[src/rtl/lp_ctrl_pkg.sv]
// Shared opcode, issue-FSM state and legality helper for the issue unit and the control unit.
package lp_ctrl_pkg;

  localparam int unsigned OPCODE_W   = 3;
  localparam int unsigned IDLE_CNT_W = 8;

  typedef enum logic [OPCODE_W-1:0] {
    OP_NOP = 3'b000,
    OP_ADD = 3'b001,
    OP_SUB = 3'b010,
    OP_AND = 3'b011,
    OP_OR  = 3'b100
  } opcode_t;

  typedef enum logic [1:0] {
    ST_ACTIVE = 2'd0,
    ST_IDLE   = 2'd1,
    ST_SLEEP  = 2'd2
  } issue_state_t;

  // Encodings above OR are reserved and must never reach the control unit.
  function automatic logic is_legal_opcode(input logic [OPCODE_W-1:0] op);
    return op <= OPCODE_W'(OP_OR);
  endfunction

endpackage

[src/rtl/lp_issue_fifo.sv]
// Instruction buffer for the issue unit: power-of-two circular FIFO with registered full/empty/count.
module lp_issue_fifo #(
  parameter int unsigned DEPTH = 4,
  parameter int unsigned WIDTH = 3
) (
  input  logic                     clk,
  input  logic                     rst_n,
  input  logic                     push_i,
  input  logic [WIDTH-1:0]         wdata_i,
  input  logic                     pop_i,
  output logic [WIDTH-1:0]         head_o,
  output logic                     full_o,
  output logic                     empty_o,
  output logic [$clog2(DEPTH):0]   count_o
);

  localparam int unsigned PTR_W = $clog2(DEPTH);
  localparam int unsigned CNT_W = PTR_W + 1;

  logic [WIDTH-1:0] mem_q [DEPTH];
  logic [PTR_W-1:0] wr_ptr_q, wr_ptr_d;
  logic [PTR_W-1:0] rd_ptr_q, rd_ptr_d;
  logic [CNT_W-1:0] count_q, count_d;
  logic             full_q, empty_q;

  // Pointers wrap naturally because DEPTH is a power of two.
  always_comb begin
    wr_ptr_d = wr_ptr_q;
    rd_ptr_d = rd_ptr_q;
    if (push_i) wr_ptr_d = wr_ptr_q + PTR_W'(1);
    if (pop_i)  rd_ptr_d = rd_ptr_q + PTR_W'(1);
    count_d = count_q + CNT_W'(push_i) - CNT_W'(pop_i);
  end

  always_ff @(posedge clk or negedge rst_n) begin
    if (!rst_n) begin
      wr_ptr_q <= '0;
      rd_ptr_q <= '0;
      count_q  <= '0;
      full_q   <= 1'b0;
      empty_q  <= 1'b1;
    end else begin
      wr_ptr_q <= wr_ptr_d;
      rd_ptr_q <= rd_ptr_d;
      count_q  <= count_d;
      full_q   <= (count_d == CNT_W'(DEPTH));
      empty_q  <= (count_d == '0);
    end
  end

  // Storage needs no reset: only entries between the pointers are ever read.
  always_ff @(posedge clk) begin
    if (push_i) mem_q[wr_ptr_q] <= wdata_i;
  end

  assign head_o  = mem_q[rd_ptr_q];
  assign full_o  = full_q;
  assign empty_o = empty_q;
  assign count_o = count_q;

endmodule

[src/rtl/low_power_issue_unit.sv]
// Buffered instruction issue with idle detection and sleep request.
// Optional macro ISSUE_NOP_FILTER_EN: silently drop accepted NOPs instead of issuing them.
module low_power_issue_unit
  import lp_ctrl_pkg::*;
#(
  parameter int unsigned DEPTH       = 4,
  parameter int unsigned IDLE_CYCLES = 8
) (
  input  logic       clk,
  input  logic       rst_n,
  input  logic       in_valid,
  input  logic [2:0] in_opcode,
  output logic       in_ready,
  input  logic       issue_stall,
  output logic [2:0] opcode,
  output logic       valid,
  output logic       sleep_req,
  output logic       err_illegal
);

  localparam int unsigned CNT_W = $clog2(DEPTH) + 1;

  issue_state_t          state_q, state_d;
  logic [IDLE_CNT_W-1:0] idle_cnt_q, idle_cnt_d;
  logic [OPCODE_W-1:0]   opcode_q, opcode_d;
  logic                  valid_q, valid_d;
  logic                  sleep_q, sleep_d;
  logic                  err_q, err_d;

  logic                  accept, push, pop, drop_nop, fifo_busy;
  logic                  fifo_full, fifo_empty;
  logic [OPCODE_W-1:0]   fifo_head;
  logic [CNT_W-1:0]      fifo_count;

`ifdef ISSUE_NOP_FILTER_EN
  assign drop_nop = (in_opcode == OPCODE_W'(OP_NOP));
`else
  assign drop_nop = 1'b0;
`endif

  assign in_ready  = !fifo_full && (state_q != ST_SLEEP);
  assign accept    = in_valid && in_ready;
  assign push      = accept && is_legal_opcode(in_opcode) && !drop_nop;
  assign pop       = (state_q != ST_SLEEP) && !fifo_empty && !issue_stall;
  assign fifo_busy = (fifo_count != '0);

  lp_issue_fifo #(
    .DEPTH (DEPTH),
    .WIDTH (OPCODE_W)
  ) u_fifo (
    .clk     (clk),
    .rst_n   (rst_n),
    .push_i  (push),
    .wdata_i (in_opcode),
    .pop_i   (pop),
    .head_o  (fifo_head),
    .full_o  (fifo_full),
    .empty_o (fifo_empty),
    .count_o (fifo_count)
  );

  // Next-state and output-register logic.
  always_comb begin
    state_d    = state_q;
    idle_cnt_d = idle_cnt_q;
    valid_d    = pop;
    opcode_d   = pop ? fifo_head : opcode_q;
    err_d      = accept && !is_legal_opcode(in_opcode);

    unique case (state_q)
      ST_ACTIVE: begin
        idle_cnt_d = '0;
        if (!fifo_busy && !in_valid && !valid_q) state_d = ST_IDLE;
      end
      ST_IDLE: begin
        if (in_valid || fifo_busy) begin
          state_d    = ST_ACTIVE;
          idle_cnt_d = '0;
        end else if (idle_cnt_q == IDLE_CNT_W'(IDLE_CYCLES - 1)) begin
          state_d    = ST_SLEEP;
          idle_cnt_d = '0;
        end else begin
          idle_cnt_d = idle_cnt_q + IDLE_CNT_W'(1);
        end
      end
      ST_SLEEP: begin
        if (in_valid) state_d = ST_ACTIVE;
      end
      default: state_d = ST_ACTIVE;
    endcase

    sleep_d = (state_d == ST_SLEEP);
  end

  always_ff @(posedge clk or negedge rst_n) begin
    if (!rst_n) begin
      state_q    <= ST_ACTIVE;
      idle_cnt_q <= '0;
      opcode_q   <= '0;
      valid_q    <= 1'b0;
      sleep_q    <= 1'b0;
      err_q      <= 1'b0;
    end else begin
      state_q    <= state_d;
      idle_cnt_q <= idle_cnt_d;
      opcode_q   <= opcode_d;
      valid_q    <= valid_d;
      sleep_q    <= sleep_d;
      err_q      <= err_d;
    end
  end

  assign opcode      = opcode_q;
  assign valid       = valid_q;
  assign sleep_req   = sleep_q;
  assign err_illegal = err_q;

endmodule

[config.mk]
export PLATFORM = asap7
export DESIGN_NAME = low_power_issue_unit
export DESIGN_NICKNAME = d
export VERILOG_FILES = /design/src/rtl/lp_ctrl_pkg.sv /design/src/rtl/lp_issue_fifo.sv /design/src/rtl/low_power_issue_unit.sv
export SDC_FILE = /design/constraint.sdc
export NUM_CORES = 1
export LEC_CHECK = 0
export BUFFER_PORTS_ARGS = -buffer_cell BUFx4_ASAP7_75t_R
export CAP_MARGIN = 10
export CORE_MARGIN = 1
export CORE_UTILIZATION = 40
export CORNER = BC
export CTS_CLUSTER_DIAMETER = 15
export DETAILED_ROUTE_END_ITERATION = 10
export PLACE_DENSITY_LB_ADDON = 0.08
export RECOVER_POWER = 100
export SLEW_MARGIN = 20
export SYNTH_ARGS = -nofsm -noshare
export SYNTH_HDL_FRONTEND = slang
export SYNTH_HIERARCHICAL = 1
export SYNTH_MINIMUM_KEEP_SIZE = 0
export SYNTH_SLANG_ARGS = --single-unit
[constraint.sdc]
# times in ps, capacitances in fF
create_clock -name clk -period 480 [get_ports clk]
set_input_delay 48 -clock clk [delete_from_list [all_inputs] [get_ports clk]]
set_output_delay 48 -clock clk [all_outputs]
set_load 3 [all_outputs]
==> results_dict.tcl, run 1 <==
set metrics [dict create \
    outcome "finished clean" \
    routed_wl_um 417 \
    maxCapViolCount 0 \
    vias 1668 \
    m3_length_um 195 \
    critical_path.top_delay_family "buffers and inverters" \
    drive_above_1_share_pct 24.2 \
    globalplace.congestion 0.537 \
    final_max_slew_viol_count 0 \
    hpwlAfterDp_um 318 \
    yosys_register_bits 36 \
    clock_latency_ps 38 \
    worst_slew_pin_slew_ps 87.8 \
    criticalPathCategory "reg2reg" \
    path_clk_slew_ps 26 \
    grt_pass1_wl_um 676 \
    cts_setup_buffers 0 \
    cts_sinks 36 \
    synthFlopType "DFFASRHQNx1" \
    ctsHoldBuffers 0 \
    cpMostUsedCell "INVx1" \
    finalSetupTns_ps 0 \
    finalNetCount 230 \
    cp_max_fo 12 \
    antenna_cells 0 \
    cp.arrival_ps 335 \
    drc 0 \
    synth.cell_area_um2 26.6 \
    cp-start-kind "flip-flop" \
    m2Wirelength_um 179 \
    rsz0062_at_grt "false" \
    critPathRequiredTime_ps 506 \
    die_w_um 10.2 \
    wl_per_cell_um 1.48 \
    overflow 0 \
    grt_pass1_vias 1492 \
    htree_levels 2 \
    cts_made_buffers 5 \
    worst_slack_ps 170 \
    stdcell_area_um2 30.4 \
    crit_buf_inv 2 \
    core-area_um2 63.4 \
    leakage_nw 15.2 \
    dpl.cell_count 273 \
    drtAntennaViolNets 0 \
    cts_resized 0 \
    start_util_pct 42.0 \
    ff_latch_area_um2 12.6 \
    multiInputGateArea_um2 11.7 \
    finalCritPeriodShare_pct 64.5 \
    area_growth_pct 14.3 \
    hold_viol_final 0 \
    numPortBuffers 13 \
    synthDistinctLibCells 38 \
    die_h_um 10.2 \
    path_depth 7 \
    power_uw 463 \
    fin_cells 281 \
    avgSynthCellArea_um2 0.142 \
    skew_ps 3.23 \
    placedInstanceArea_um2 29.9 \
    setup_viol 0 \
    grt_max_degree 25 \
    die-area_um2 103 \
    layout_commonest_cell "INVx1" \
    r2r_cells 7 \
    relSlewSlack_pct 72.6 \
    async_flop_share_pct 66.7 \
    peakVddDrop_uv 2480 \
    row_count 29 \
    clock-root-buffer "BUFx2" \
    min_period_ps 310 \
    max_stage_delay_ps 63 \
    hold_path_class "in2async" \
    cts_tree "built" \
    fillCellCount 346 \
    power_density_mw_per_mm2 15200 \
    slowest_stage "DFFASRHQNx1" \
    track_usage_pct 5.34 \
    ys_seq_area_share_pct 47.3 \
    viasPerCell 5.94 \
    fin_util_pct 48.0 \
    fmax_mhz 3230 \
    dr_wl_m4_um 25 \
    drt_iter0_drc 16 \
    syn_inst 187 \
    dr.pass1.iters 2 \
    post-place-ws_ps 192 \
    yosysWarningCount 33 \
    worstPathCellList "INVx1 > AO21x1 > INVx1 > XNOR2x1 > AND2x2 > FAx1 > AND4x2" \
    cts_buffer_depth 2 \
    critPathCaptureType "flip-flop" \
    whs_ps 16.8 \
    ios 14 \
    layout_common_cells "30 x INVx1, 24 x DFFASRHQNx1, 24 x TIEHIx1" \
]
cell usage after synthesis, types with 3 or more instances:
library cell  count  area share (%)
AOI21x1           5             2.2
DFFASRHQNx1      24              34
AND2x2            5             1.6
INVx1            27             4.4
XNOR2x2           3             1.8
AO21x1           15             4.9
XNOR2x1           4             2.6
OR3x1             7             2.3
OR4x1             5             1.9
DFFHQNx1         12              13
OA21x2           11             4.2
NAND2x1          13             4.3
NOR2x1            9             3.0
OAI21x1           6             2.6
AND3x1            5             1.6
INVx2             3            0.66
AND4x1            3             1.2
OA211x2           4             1.8
routing by layer:
metal	vias up	global-route usage [%]	share of wire, %
M1	647	-	-
M2	935	12.5	43
M3	70	9.88	47
M4	16	1.41	6.0
M5	0	2.48	4.1
M6	0	0	0
M7	-	0	0
path summary, 6_finish.rpt:
check / from / endpoint / slack [ps]
max: sleep_req / u_fifo/empty_o / 170
min: rst_n / opcode[0] / 17
max reg2reg: sleep_req / u_fifo/empty_o / 170
min reg2reg: u_fifo/mem_q[2][1] / u_fifo/mem_q[2][1] / 37
max in group asynchronous: rst_n / u_fifo/empty_o / 421
min in group clk: in_valid / err_illegal / 25
logic make-up (layout without fill, tap and decap cells):
family	after synthesis	after routing	share of synthesized area, %
XOR/XNOR	8	8	5.04
adder cells (fa/ha/maj)	1	1	0.767
AND/OR/NAND/NOR	60	60	22.3
buffers and inverters	38	52	8.00
flip-flops	36	36	47.3
AO/OA/AOI/OAI	42	42	16.3
other	2	24	0.329
registers in the layout, indices dropped and copies added (netlist names):
name             cells
err_illegal          1
idle_cnt_q           8
opcode               3
sleep_req            1
state_q              1
u_fifo/count_o       3
u_fifo/empty_o       1
u_fifo/full_o        1
u_fifo/mem_q        12
u_fifo/rd_ptr_q      2
u_fifo/wr_ptr_q      2
valid                1
where the power goes:
part / leakage, nW / internal [mW] / switching [mW]
registers: 4.40 / 0.162 / 0.0426
clock network: 0.506 / 0.0312 / 0.0374
logic: 10.3 / 0.106 / 0.0838
total: 15.2 / 0.299 / 0.164
cell type report:
cell class,instances,share of cell area (%)
Clock buffer,7,2.20
Clock inverter,1,0.144
Tie cell,24,3.45
Timing Repair Buffer,13,4.26
Inverter,31,4.60
Sequential cell,36,41.4
Multi-Input combinational cell,111,38.4
Tap cell,58,5.56
worst reg2reg max path, stage delays in order, from the launching register on:
cell	delay, ps
DFFASRHQNx1	63
INVx1	45
AO21x1	34
INVx1	28
XNOR2x1	24
AND2x2	20
FAx1	50
AND4x2	34
Note: power is estimated with default switching activity, not from simulation.
==> inputs of run 2 (changes only) <==
ABC_AREA = 1   (was unset)
clock period = 304 ps   (was 480 ps; I/O delays follow)
==> run 2 against run 1 <==
Compared with the run above: cell count increased by 2.1%; core utilization fell by 0.70 points; critical endpoint is now u_fifo/full_o; clock power increased by 65%; synthesized cell count fell by 1.1%; critical path type unchanged.
==> results_dict.tcl, run 2 <==
set metrics [dict create \
    numPortBuffers 13 \
    criticalPathCategory "reg2reg" \
    largest_reg_flops 12 \
    synth_top_area_share_pct 32.8 \
    peakVddDrop_uv 3330 \
    finalSetupTns_ps 0 \
    cts_sinks 36 \
    startpoint "sleep_req" \
    htree_levels 2 \
    m3_length_um 201 \
    synth.most_common_cell "NOR2x1" \
    synth.cell_area_um2 27.7 \
    track_usage_pct 5.10 \
    max_stage_delay_ps 74 \
    min_period_ps 267 \
    finalNetCount 234 \
    die_h_um 10.3 \
    cts_tree "built" \
    vias 1591 \
    final_max_slew_viol_count 0 \
    cts_setup_buffers 0 \
    clock-root-buffer "BUFx2" \
    r2r_start "sleep_req" \
    synth-simple-area-share_pct 22.7 \
    cp-start-kind "flip-flop" \
    p_switching_uw 263 \
    antenna_cells 0 \
    worst_slack_ps 37.3 \
    drt_iter0_drc 23 \
    fmax_mhz 3750 \
    hold_path_class "in2reg" \
    syn_inst 185 \
    post-place-ws_ps 53.8 \
    synth.largest_area_cell "DFFASRHQNx1" \
    synth_common_cells "26 x NOR2x1, 24 x DFFASRHQNx1, 24 x INVx1" \
    ys_seq_area_share_pct 45.4 \
    finalCritPeriodShare_pct 87.7 \
    dr.pass1.iters 3 \
    m2Wirelength_um 176 \
    hold_viol_final 0 \
    critPathCaptureType "flip-flop" \
    maxCapViolCount 0 \
    pwr-share-comb_pct 41.4 \
    grt_pass1_vias 1509 \
    start_util_pct 41.4 \
    viasPerCell 5.54 \
    crit_buf_inv 2 \
    switching_share_pct 36.0 \
    core-area_um2 66.9 \
    yosys_register_bits 36 \
    setup_viol 0 \
    outcome "finished clean" \
    largest_register "u_fifo/mem_q" \
    globalplace.congestion 0.523 \
    ios 14 \
    overflow 0 \
    drtAntennaViolNets 0 \
    sequentialPowerShare_pct 43.1 \
    worst-r2r-setup-slack_ps 37 \
    relSlewSlack_pct 75.5 \
    power.internal_uw 466 \
    worst_slew_pin_slew_ps 78.5 \
    hpwlAfterDp_um 319 \
    skew_ps 3.09 \
    die_w_um 10.3 \
    slowest_stage "DFFASRHQNx1" \
    critical_path.top_delay_family "simple AND/OR/NAND/NOR gates" \
    path_clk_slew_ps 26 \
    drive_above_1_share_pct 20.7 \
    power_density_mw_per_mm2 23000 \
    row_count 30 \
    rsz0062_at_grt "false" \
    synth-compound-area-share_pct 15.9 \
    cts_made_buffers 5 \
    fillCellCount 366 \
    routed_wl_um 414 \
    layout_commonest_cell "NOR2x1" \
    leakage_nw 15.5 \
    layout_common_cells "29 x NOR2x1, 24 x INVx1, 24 x DFFASRHQNx1, 24 x TIEHIx1, 22 x AO21x1" \
    grt_max_degree 25 \
    yosysWarningCount 33 \
    synthFlopType "DFFASRHQNx1" \
    async_flop_share_pct 66.7 \
    reg_top3 "u_fifo/mem_q (12), idle_cnt_q (8)" \
    clock_latency_ps 38 \
    synth_xor_area_share_pct 7.10 \
    die-area_um2 107 \
    worstPathCellList "INVx11 > NAND2x1 > AND2x4 > AND3x1 > INVx4 > NOR2x2 > FAx1 > OAI21x1 > NOR2x1" \
    drc 0 \
    pwr-share-clk_pct 15.5 \
    avgSynthCellArea_um2 0.150 \
    wl_per_cell_um 1.44 \
    cts_buffer_depth 2 \
    worstHoldStart "in_opcode[2]" \
    cp.arrival_ps 292 \
    synthAdderAreaFrac_pct 0.736 \
    synth_comb_area_leader "simple AND/OR/NAND/NOR gates" \
    area_growth_pct 14.1 \
    cp_max_fo 8 \
    dr_wl_m4_um 21 \
    critPathRequiredTime_ps 330 \
    grt_pass1_wl_um 690 \
    synth_area_leaders "DFFASRHQNx1 33%, DFFHQNx1 13%, NOR2x1 8.2%" \
    synthDistinctLibCells 35 \
]
==> run 2: worst min-delay path, delay by kind of cell <==
| kind | cells | cell delay (ps) |
|---|---|---|
| buffers and inverters | 1 | 18 |
| AND/OR/NAND/NOR | 1 | 9 |
| AO/OA/AOI/OAI | 1 | 6 |
==> run 2: metal layers <==
| layer | part of all wire, % | track usage, % | vias to the layer above |
|---|---|---|---|
| M7 | 0 | 0 | - |
| M6 | 0 | 0 | 0 |
| M5 | 3.4 | 1.87 | 0 |
| M4 | 5.1 | 2.06 | 16 |
| M3 | 49 | 9.64 | 49 |
| M2 | 43 | 11.4 | 895 |
| M1 | - | - | 631 |
==> run 2: final timing paths <==
check	endpoint	cells after the start
worst min-delay path	u_fifo/mem_q[2][2]	3
min in group asynchronous	idle_cnt_q[5]	2
worst max register to register	u_fifo/full_o	9
worst max-delay path	u_fifo/full_o	9
worst min register to register	u_fifo/mem_q[2][1]	1
max in group asynchronous	u_fifo/empty_o	2
==> run 2: layout make-up <==
type                            count  area, um^2  share of cell area (%)
Clock buffer                        7       0.671                    2.12
Clock inverter                      1      0.0729                   0.230
Inverter                           27        1.39                    4.38
Multi-Input combinational cell    115        12.5                    39.6
Sequential cell                    36        12.6                    39.8
Tap cell                           60        1.75                    5.53
Tie cell                           24        1.05                    3.32
Timing Repair Buffer               17        1.60                    5.07
==> run 2: per-stage QoR <==
stage | power (mW) | util, % | instance area, um^2 | cells | hold slack (ps)
2_1_floorplan | 0.591 | - | 28.7 | 207 | 4.61
3_3_place_gp | 0.628 | 46.6 | 31.2 | 277 | 36.0
3_5_place_dp | 0.631 | 46.6 | 31.2 | 277 | 36.2
4_1_cts | 0.742 | 47.8 | 32.0 | 286 | 0.975
5_1_grt | 0.758 | 47.3 | 31.7 | 287 | 7.55
6_report | 0.729 | 47.3 | 31.7 | 287 | 11.3
==> run 2: repair_timing <==
action / in CTS / in global routing
hold endpoints to repair: 23 / 1
resized for setup: 0 / 0
hold buffers: 1 / 1
==> run 2: logic make-up after synthesis <==
family / Yosys count
and+or+nand+nor: 60
xor gates and xnor gates: 12
other: 2
DFF: 36
buffers and inverters: 32
adders and majority gates: 1
AOI/OAI and AO/OA: 42
==> run 2: power groups by stage <==
| stage | logic (mW) | clock network [mW] | registers [mW] |
|---|---|---|---|
| final | 0.302 | 0.113 | 0.314 |
| after CTS | 0.310 | 0.115 | 0.317 |
| after detailed placement | 0.309 | 0 | 0.323 |
| after global routing | 0.316 | 0.122 | 0.320 |
| after global placement | 0.307 | 0 | 0.322 |
| after floorplan | 0.281 | 0 | 0.309 |
